==> config.mk <==
export PLATFORM = asap7
export DESIGN_NAME = dff_share_arbiter
export DESIGN_NICKNAME = d
export VERILOG_FILES = /design/src/rtl/dff_share_arbiter.sv
export SDC_FILE = /design/constraint.sdc
export NUM_CORES = 1
export LEC_CHECK = 0
export BUFFER_PORTS_ARGS = -buffer_cell BUFx2_ASAP7_75t_R
export CAP_MARGIN = 20
export CORE_MARGIN = 1.2
export CORE_UTILIZATION = 30
export CORNER = BC
export CTS_BUF_LIST = BUFx16f_ASAP7_75t_R
export DETAILED_ROUTE_END_ITERATION = 6
export PLACE_DENSITY = 0.64
export SLEW_MARGIN = 10
export SYNTH_ARGS = -nofsm -noshare
export SYNTH_HDL_FRONTEND = slang
export SYNTH_SLANG_ARGS = --single-unit
==> constraint.sdc <==
# times in ps, capacitances in fF
create_clock -name clk -period 205 [get_ports clk]
set_clock_uncertainty 20 [all_clocks]
set_input_delay 20.5 -clock clk [delete_from_list [all_inputs] [get_ports clk]]
set_output_delay 20.5 -clock clk [all_outputs]
set_load 2 [all_outputs]
==> src/rtl/dff_share_arbiter.sv <==
// Round-robin arbiter that sequences writes from NREQ requesters into one shared
// WIDTH-bit register, with bounded lock bursts and last-writer tracking.
module dff_share_arbiter #(
    parameter int NREQ     = 4,
    parameter int WIDTH    = 8,
    parameter int MAX_HOLD = 3
) (
    input  logic                    clk,
    input  logic                    rst,
    input  logic [NREQ-1:0]         req,
    input  logic [NREQ-1:0]         lock,
    input  logic [NREQ*WIDTH-1:0]   wdata,
    output logic [NREQ-1:0]         gnt,
    output logic [WIDTH-1:0]        q,
    output logic [$clog2(NREQ)-1:0] q_owner,
    output logic                    q_valid
);

    localparam int IW = $clog2(NREQ);
    localparam int HW = (MAX_HOLD > 1) ? $clog2(MAX_HOLD) : 1;

    typedef enum logic [0:0] {StIdle, StGrant} state_e;

    state_e        state;
    logic [IW-1:0] rr_ptr;
    logic [IW-1:0] cur;
    logic [IW-1:0] cur_inc;
    logic [IW-1:0] scan_ptr;
    logic [IW-1:0] win;
    logic [HW-1:0] hold_cnt;
    logic          write_en;
    logic          stay;

    // When leaving GRANT the scan starts just past the current owner, which is
    // exactly where rr_ptr is about to point.
    always_comb begin
        int idx;
        cur_inc  = (int'(cur) == NREQ - 1) ? '0 : cur + 1'b1;
        scan_ptr = (state == StGrant) ? cur_inc : rr_ptr;
        win      = scan_ptr;
        for (int i = NREQ - 1; i >= 0; i--) begin
            idx = int'(scan_ptr) + i;
            if (idx >= NREQ) idx = idx - NREQ;
            if (req[IW'(idx)]) win = IW'(idx);
        end
        write_en = (state == StGrant) && req[cur];
        stay     = write_en && lock[cur] && (int'(hold_cnt) < MAX_HOLD - 1);
    end

    always_ff @(posedge clk or posedge rst) begin
        if (rst) begin
            state    <= StIdle;
            gnt      <= '0;
            q        <= '0;
            q_owner  <= '0;
            q_valid  <= 1'b0;
            rr_ptr   <= '0;
            cur      <= '0;
            hold_cnt <= '0;
        end else begin
            unique case (state)
                StIdle: begin
                    if (|req) begin
                        state    <= StGrant;
                        cur      <= win;
                        gnt      <= NREQ'(1) << win;
                        hold_cnt <= '0;
                    end
                end
                StGrant: begin
                    // Only the granted slice is ever selected, so X elsewhere cannot leak.
                    if (write_en) begin
                        q       <= wdata[cur*WIDTH +: WIDTH];
                        q_owner <= cur;
                        q_valid <= 1'b1;
                    end
                    if (stay) begin
                        hold_cnt <= hold_cnt + 1'b1;
                    end else begin
                        rr_ptr   <= cur_inc;
                        hold_cnt <= '0;
                        if (|req) begin
                            cur <= win;
                            gnt <= NREQ'(1) << win;
                        end else begin
                            state <= StIdle;
                            gnt   <= '0;
                        end
                    end
                end
                default: begin
                    state <= StIdle;
                    gnt   <= '0;
                end
            endcase
        end
    end

endmodule

==> asap7_excerpts/config.mk <==
# Excerpt of asap7/config.mk
# A value set with ?= is a default, which the design's own settings replace.
export DONT_USE_CELLS          = *x1p*_ASAP7* *xp*_ASAP7*
export DONT_USE_CELLS          += SDF* ICG*
export IO_PLACER_H             ?= M4
export IO_PLACER_V             ?= M5
export PLACE_DENSITY ?= 0.60
export MIN_ROUTING_LAYER       ?= M2
export MIN_CLK_ROUTING_LAYER   ?= M4
export MAX_ROUTING_LAYER       ?= M7
==> asap7_excerpts/tech.lef <==
# Excerpt of asap7/lef/asap7_tech_1x_201209.lef
LAYER M1
  TYPE ROUTING ;
  DIRECTION VERTICAL ;
  PITCH 0.036 ;
  WIDTH 0.018 ;
END M1
LAYER M2
  TYPE ROUTING ;
  DIRECTION HORIZONTAL ;
  WIDTH 0.018 ;
  PITCH 0.045 0.036 ;
END M2
LAYER M3
  TYPE ROUTING ;
  DIRECTION VERTICAL ;
  PITCH 0.036 ;
  WIDTH 0.018 ;
END M3
LAYER M4
  TYPE ROUTING ;
  DIRECTION HORIZONTAL ;
  PITCH 0.048 ;
  WIDTH 0.024 ;
END M4
LAYER M5
  TYPE ROUTING ;
  DIRECTION VERTICAL ;
  PITCH 0.048 ;
  WIDTH 0.024 ;
END M5
LAYER M6
  TYPE ROUTING ;
  DIRECTION HORIZONTAL ;
  PITCH 0.064 ;
  WIDTH 0.032 ;
END M6
LAYER M7
  TYPE ROUTING ;
  DIRECTION VERTICAL ;
  PITCH 0.064 ;
  WIDTH 0.032 ;
  TYPE ROUTING ;
  DIRECTION VERTICAL ;
END M7
# Excerpt of asap7/lef/asap7sc7p5t_28_R_1x_220121a.lef
SITE asap7sc7p5t
  CLASS CORE ;
  SIZE 0.054 BY 0.270 ;
END asap7sc7p5t
==> asap7_excerpts/setRC.tcl <==
# Excerpt of asap7/setRC.tcl
# kohm/um and fF/um, for estimates until the routed wires are extracted.
set_layer_rc -layer M2 -resistance 4.62311E-02 -capacitance 1.84542E-01
set_layer_rc -layer M3 -resistance 3.63251E-02 -capacitance 1.53955E-01
set_layer_rc -layer M4 -resistance 2.03083E-02 -capacitance 1.89434E-01
set_layer_rc -layer M5 -resistance 1.93005E-02 -capacitance 1.71593E-01
set_layer_rc -layer M6 -resistance 1.18619E-02 -capacitance 1.76146E-01
set_layer_rc -layer M7 -resistance 1.25311E-02 -capacitance 1.47030E-01
set_wire_rc -signal -resistance 3.23151E-02 -capacitance 1.73323E-01
set_wire_rc -clock -resistance 5.13971E-02 -capacitance 1.44549E-01
==> asap7_excerpts/cells.lib <==
/* Parts of the Liberty data used for synthesis and timing (excerpt, values as in the source). It
   holds, for a selection of cell families, the type with the most total area after synthesis. It
   also covers part of the worst setup path after synthesis. Some of that path's arcs have their
   delay table, in full. Of an arc's conditions, only those that set its delay on the path are kept.
   All files have the units and conditions of the first. Other cells, attributes and tables are
   omitted. */
/* asap7/lib/NLDM/asap7sc7p5t_AO_RVT_FF_nldm_211120.lib.gz */
library (asap7sc7p5t_AO_RVT_FF_nldm_211120) {
  delay_model : table_lookup;
  capacitive_load_unit (1,ff);
  leakage_power_unit : "1pW";
  time_unit : "1ps";
  voltage_unit : "1V";
  nom_temperature : 0;
  nom_voltage : 0.77;
  operating_conditions (PVT_0P77V_0C) {
    process : 1;
    temperature : 0;
    voltage : 0.77;
  }
  cell (AOI211x1_ASAP7_75t_R) {
    area : 0.17496;
    leakage_power () {
      value : 49.4074;
    }
    pin (Y) {
      direction : output;
      function : "(!A1 * !B * !C) + (!A2 * !B * !C)";
      max_capacitance : 46.08;
    }
    pin (A1) {
      direction : input;
      capacitance : 0.91577;
      rise_capacitance : 0.9071;
      fall_capacitance : 0.91577;
    }
    pin (A2) {
      direction : input;
      capacitance : 0.997;
      rise_capacitance : 0.981187;
      fall_capacitance : 0.997;
    }
    pin (B) {
      direction : input;
      capacitance : 0.975073;
      rise_capacitance : 0.958762;
      fall_capacitance : 0.975073;
    }
    pin (C) {
      direction : input;
      capacitance : 1.05968;
      rise_capacitance : 1.05968;
      fall_capacitance : 1.05803;
    }
  }
}
/* asap7/lib/NLDM/asap7sc7p5t_INVBUF_RVT_FF_nldm_220122.lib.gz */
library (asap7sc7p5t_INVBUF_RVT_FF_nldm_211120) {
  lu_table_template (delay_template_7x7_x1) {
    variable_1 : input_net_transition;
    variable_2 : total_output_net_capacitance;
  }
  cell (BUFx6f_ASAP7_75t_R) {
    area : 0.1458;
    pin (Y) {
      direction : output;
      function : "A";
      max_capacitance : 184.32;
      timing () {
        related_pin : "A";
        timing_sense : positive_unate;
        timing_type : combinational;
        cell_fall (delay_template_7x7_x1) {
          index_1 ("5, 10, 20, 40, 80, 160, 320");
          index_2 ("2.88, 5.76, 11.52, 23.04, 46.08, 92.16, 184.32");
          values ( \
            "11.6621, 13.293, 16.0337, 20.8956, 30.1405, 48.369, 84.7359", \
            "13.3651, 14.9841, 17.745, 22.5971, 31.841, 50.0699, 86.4332", \
            "16.4406, 18.0847, 20.795, 25.6444, 34.9128, 53.1437, 89.5148", \
            "20.8547, 22.59, 25.426, 30.38, 39.6808, 57.9089, 94.2168", \
            "27.0463, 28.9333, 31.9833, 37.1106, 46.4456, 64.7215, 101.006", \
            "35.7222, 37.8226, 41.1084, 46.4533, 55.8543, 74.0139, 110.301", \
            "48.2373, 50.5824, 54.2681, 60.1279, 69.7688, 87.9994, 124.265" \
          );
        }
      }
    }
    pin (A) {
      direction : input;
      capacitance : 1.33316;
      rise_capacitance : 1.33316;
      fall_capacitance : 1.32962;
    }
  }
  cell (INVx1_ASAP7_75t_R) {
    area : 0.04374;
    leakage_power () {
      value : 32.6162;
    }
    pin (Y) {
      direction : output;
      function : "!A";
      max_capacitance : 46.08;
    }
    pin (A) {
      direction : input;
      capacitance : 0.683716;
      rise_capacitance : 0.683678;
      fall_capacitance : 0.683716;
    }
  }
}
/* asap7/lib/NLDM/asap7sc7p5t_OA_RVT_FF_nldm_211120.lib.gz */
library (asap7sc7p5t_OA_RVT_FF_nldm_211120) {
  lu_table_template (delay_template_7x7_x1) {
    variable_1 : input_net_transition;
    variable_2 : total_output_net_capacitance;
  }
  cell (OA211x2_ASAP7_75t_R) {
    area : 0.11664;
    leakage_power () {
      value : 109.87;
    }
    pin (Y) {
      direction : output;
      function : "(A1 * B * C) + (A2 * B * C)";
      max_capacitance : 92.16;
    }
    pin (A1) {
      direction : input;
      capacitance : 0.541166;
      rise_capacitance : 0.536639;
      fall_capacitance : 0.541166;
    }
    pin (A2) {
      direction : input;
      capacitance : 0.570419;
      rise_capacitance : 0.570067;
      fall_capacitance : 0.570419;
    }
    pin (B) {
      direction : input;
      capacitance : 0.437017;
      rise_capacitance : 0.437017;
      fall_capacitance : 0.430291;
    }
    pin (C) {
      direction : input;
      capacitance : 0.447261;
      rise_capacitance : 0.447261;
      fall_capacitance : 0.439142;
    }
  }
  cell (OA21x2_ASAP7_75t_R) {
    area : 0.10206;
    pin (Y) {
      direction : output;
      function : "(A1 * B) + (A2 * B)";
      max_capacitance : 92.16;
      timing () {
        related_pin : "B";
        timing_sense : positive_unate;
        timing_type : combinational;
        when : "(A1 * !A2)";
        cell_fall (delay_template_7x7_x1) {
          index_1 ("5, 10, 20, 40, 80, 160, 320");
          index_2 ("1.44, 2.88, 5.76, 11.52, 23.04, 46.08, 92.16");
          values ( \
            "12.4676, 14.6307, 18.3546, 25.2463, 38.6877, 65.4517, 118.922", \
            "14.1212, 16.2854, 20.017, 26.9148, 40.3613, 67.126, 120.6", \
            "17.225, 19.4093, 23.1649, 30.0666, 43.5334, 70.2897, 123.764", \
            "21.69, 24.0173, 27.8848, 34.8689, 48.3291, 75.099, 128.561", \
            "27.9384, 30.4455, 34.4915, 41.5522, 55.0825, 81.8697, 135.299", \
            "36.5596, 39.3269, 43.6932, 50.9602, 64.507, 91.2314, 144.748", \
            "48.8549, 52.0634, 56.8968, 64.5998, 78.3291, 105.145, 158.617" \
          );
        }
      }
    }
    pin (A1) {
      direction : input;
      capacitance : 0.618357;
      rise_capacitance : 0.61012;
      fall_capacitance : 0.618357;
    }
    pin (A2) {
      direction : input;
      capacitance : 0.64849;
      rise_capacitance : 0.64849;
      fall_capacitance : 0.648421;
    }
    pin (B) {
      direction : input;
      capacitance : 0.636321;
      rise_capacitance : 0.636321;
      fall_capacitance : 0.629252;
    }
  }
}
/* asap7/lib/NLDM/asap7sc7p5t_SEQ_RVT_FF_nldm_220123.lib */
library (asap7sc7p5t_SEQ_RVT_FF_nldm_220123) {
  cell (DFFASRHQNx1_ASAP7_75t_R) {
    area : 0.37908;
    leakage_power () {
      value : 190.671;
    }
    pin (QN) {
      direction : output;
      function : "IQN";
      max_capacitance : 46.08;
    }
    pin (CLK) {
      direction : input;
      capacitance : 0.503152;
      rise_capacitance : 0.503152;
      fall_capacitance : 0.502958;
    }
    pin (D) {
      direction : input;
      capacitance : 0.623429;
      rise_capacitance : 0.623429;
      fall_capacitance : 0.620511;
    }
    pin (RESETN) {
      direction : input;
      capacitance : 0.802909;
      rise_capacitance : 0.802909;
      fall_capacitance : 0.800303;
    }
    pin (SETN) {
      direction : input;
      capacitance : 1.16446;
      rise_capacitance : 1.16211;
      fall_capacitance : 1.16446;
    }
    ff (IQN,IQNN) {
      clear : "!SETN";
      clocked_on : "CLK";
      next_state : "!D";
      preset : "!RESETN";
    }
  }
}
Cells and area after synthesis, for the excerpt's cell types
Cells by type: DFFASRHQNx1 (number 22, area of all instances 8.340 um^2); OA211x2 (number 14, area of all instances 1.633 um^2); AOI211x1 (number 9, area of all instances 1.575 um^2); INVx1 (number 35, area of all instances 1.531 um^2); OA21x2 (number 6, area of all instances 0.612 um^2); BUFx6f (number 2, area of all instances 0.292 um^2); other types (24) (number 87, area of all instances 8.500 um^2); all cells (number 175, area of all instances 22.482 um^2).

Cell delays on the worst setup path before layout
No wires, ideal clock.

Path type: register to register. Clock arrival at the launching flip-flop: 0.0 ps.

Arc by arc: DFFASRHQNx1 (timing arc CLK -> QN, edges rise -> fall, slew at the input 0.0 ps, load capacitance 4.47 fF, arc delay 50.5 ps, arrival at the output 50.5 ps); BUFx6f (timing arc A -> Y, edges fall -> fall, slew at the input 34.3 ps, load capacitance 7.39 fF, arc delay 22.1 ps, arrival at the output 72.6 ps); OR2x2 (timing arc A -> Y, edges fall -> fall, slew at the input 10.6 ps, load capacitance 1.78 fF, arc delay 18.5 ps, arrival at the output 91.2 ps); AO21x1 (timing arc A1 -> Y, edges fall -> fall, slew at the input 9.6 ps, load capacitance 0.94 fF, arc delay 16.3 ps, arrival at the output 107.5 ps); AO32x1 (timing arc A3 -> Y, edges fall -> fall, slew at the input 8.4 ps, load capacitance 0.63 fF, arc delay 22.3 ps, arrival at the output 129.8 ps); OA21x2 (timing arc B -> Y, edges fall -> fall, slew at the input 8.3 ps, load capacitance 2.68 fF, arc delay 15.4 ps, arrival at the output 145.2 ps); OR3x2 (timing arc C -> Y, edges fall -> fall, slew at the input 11.2 ps, load capacitance 2.47 fF, arc delay 27.6 ps, arrival at the output 172.8 ps); OAI22x1 (timing arc B2 -> Y, edges fall -> rise, slew at the input 12.9 ps, load capacitance 0.62 fF, arc delay 11.1 ps, arrival at the output 183.9 ps).

Data arrival time: 183.9 ps. Required time: 169.5 ps. Path slack: -14.5 ps.

==> qor.yml <==
outcome:
  status: "complete, but fails checks"
  violations: "setup timing"
worst_setup_path:
  critPathArrivalTime_ps: 215
  r2r-end: "gnt[3]"
  critPathLaunch: "cur[0]"
  critPathKind: "reg -> reg"
  endpoint_kind: "flip-flop"
  critPathCapture: "gnt[3]"
  cpPeakStageDelay_ps: 48
  reg2reg_slack_ps: -15
  cp_cell_sequence: "BUFx4f > XOR2x1 > OAI21x1 > AO32x1 > OA21x2 > OR3x2 > OAI22x1"
  cp.depth: 7
  crit_required_ps: 199
  ff2ff_path_depth: 7
  cpLargestDelayFamily: "compound AO/OA/AOI/OAI gates"
  reg2reg_from: "cur[0]"
  path_buf_inv: 1
  cp_max_fo: 10
  worst_setup_path_start_kind: "flip-flop"
  crit_slowest_cell: "DFFASRHQNx1"
flow_run:
  maxCapViolations: 0
synthesis:
  async_flop_share: 1.000
  yosys.area.top_type: "DFFASRHQNx1"
  synth_cells: 175
  synthDistinctLibCells: 30
  synth_common_cells: "INVx1 (35), DFFASRHQNx1 (22), NAND2x1 (16), OA211x2 (14), AO21x1 (13)"
  yosysWarnings: 1
  netlist_top_cells_area: "DFFASRHQNx1 (37%), OA211x2 (7.3%), AOI211x1 (7.0%)"
  synth_ff_type: "DFFASRHQNx1"
  synthMostInstantiatedCell: "INVx1"
  synth.ff_latch_count: 22
  syn_area_per_cell_um2: 0.1285
  synth_top_area_share: 0.3709
  synth_area_um2: 22.48
  synth-seq-area-share: 0.3709
floorplan:
  start_util: 0.3128
  core_area_um2: 71.86
  die_y_um: 11.06
  io_pins: 57
  fp-row-count: 31
  die_w_um: 11.06
  die-area_um2: 122.2
grt:
  grt_use_total: 0.05076
  grt_pass1_vias: 1802
  overflow: 0
  grt_pass1_wl_um: 802
  grt_max_degree: 23
timing:
  final-max-slew-violation-count: 0
  postLayoutSetupSlackWorst_ps: -15.27
  rsz0062_at_grt: "yes"
  hold_viol_final: 0
  finalSetupViolCount: 19
  holdWs_ps: 4.235
  clock.fmax_mhz: 4540
  post-route-period-util: 1.074
  finalCriticalPeriod_ps: 220.3
  slew_headroom: 0.5607
  worst_pin_slew_ps: 140.6
route:
  drc: 0
  drtPass1Iterations: 2
  viasPerCell: 5.652
  drt_wl_total_um: 515
  wl_m4_um: 52
  m3_length_um: 233
  routedWlPerCell_um: 1.561
  ant_nets: 0
  first_iter_violations: 8
  vias: 1865
  drt-m2-wl_um: 200
finish:
  nets: 312
  diodes: 0
  drive_gt1_frac: 0.4590
  area_delta_synth_final_pct: 41.25
power_and_ir_drop:
  p_leak_nw: 16.08
  ir_drop_mv: 10.02
  power_w: 0.001428
  pwr_density_cell_nw_per_um2: 44960
place:
  dp_hpwl_um: 406.5
  portBuffers: 56
  place_ws_ps: -13.54
  gp_congestion: 0.5576
clocking:
  clock_path_buffers: 2
  cts_tree: "built"
  clk_latency_ps: 28
  cts_made_buffers: 3
  clock_sinks: 22
  clk_pin_slew_ps: 8
  root_buffer: "BUFx16f"
  htreeDepth: 1
min_path:
  worstHoldPathType: "in -> reg"
sequential cells by signal, summed over array words and instances (netlist names):
| register | cells |
|---|---|
| q | 8 |
| gnt | 4 |
| cur | 2 |
| hold_cnt | 2 |
| q_owner | 2 |
| rr_ptr | 2 |
| q_valid | 1 |
| state | 1 |
metal layers:
layer	GRT usage	vias up	part of all wire
M4	0.02092	30	0.10
M1	-	746	-
M5	0.02470	0	0.056
M3	0.09520	101	0.45
M6	0	0	0
M2	0.1090	988	0.39
M7	0	-	0
tightest hold or removal path, cell delays in order:
cell      delay (ps)
BUFx2             11
OAI21x1            8
AOI211x1          11
AO21x1            13
through the flow:
stage / setup TNS (ps) / instance area [µm²] / util / instances
after floorplan: -83.62 / 23.44 / - / 196
after detailed placement: -149.7 / 30.08 / 0.4185 / 321
after CTS: -149.3 / 31.30 / 0.4356 / 326
after global routing: -277.1 / 31.76 / 0.4419 / 330
final: -189.9 / 31.76 / 0.4419 / 330
after global placement: -126.1 / 30.08 / 0.4185 / 321
report_power, final:
group | leakage (nW) | internal [W] | total [W] | switching, W
logic | 12.5 | 0.000466 | 0.000921 | 0.000454
registers | 2.57 | 0.000268 | 0.000314 | 0.0000460
clock network | 0.978 | 0.000134 | 0.000192 | 0.0000586
cell usage in the layout (no fill, tap or decap), drive strengths merged, types with 6 or more instances in the layout:
master	count
OAI21	12
OA211	14
NAND2	17
OA21	6
OR2	12
AOI211	9
AO21	13
DFFASRHQN	22
INV	38
TIEHI	22
BUF	81
logic make-up (layout without fill, tap and decap cells):
| family | after synthesis | in the layout | synth area share |
|---|---|---|---|
| and+or+nand+nor | 41 | 41 | 0.1680 |
| buffers and inverters | 47 | 119 | 0.1141 |
| DFF | 22 | 22 | 0.3709 |
| other | 1 | 22 | 0.001946 |
| xor gates and xnor gates | 1 | 1 | 0.007782 |
| AOI/OAI and AO/OA | 63 | 63 | 0.3372 |
worst min path at each step:
stage	from	to	slack [ps]	cells after the start
floorplan	q_valid	q_valid	16	1
global placement	gnt[0]	gnt[0]	18	1
detailed placement	gnt[0]	gnt[0]	18	1
CTS	wdata[4]	q[4]	3	4
global route	wdata[5]	q[5]	5	4
finish	wdata[5]	q[5]	4	4
area by class of cell:
type / instances / area, µm²
clock buffers: 3 / 0.9623
fillers: 399 / 40.11
inverters: 38 / 1.706
multi-input cells: 105 / 11.61
flip-flops and latches: 22 / 8.340
well taps: 62 / 1.808
tie cells: 22 / 0.9623
repair buffers: 78 / 6.371
repair_timing:
action | in CTS | in global routing
setup endpoints to repair | 17 | 20
hold buffers | 0 | 0
pin swaps | 2 | 6
gates resized for setup | 3 | 2
cloned | 0 | 1
setup buffers | 2 | 3
Note: power is estimated with default switching activity, not from simulation.
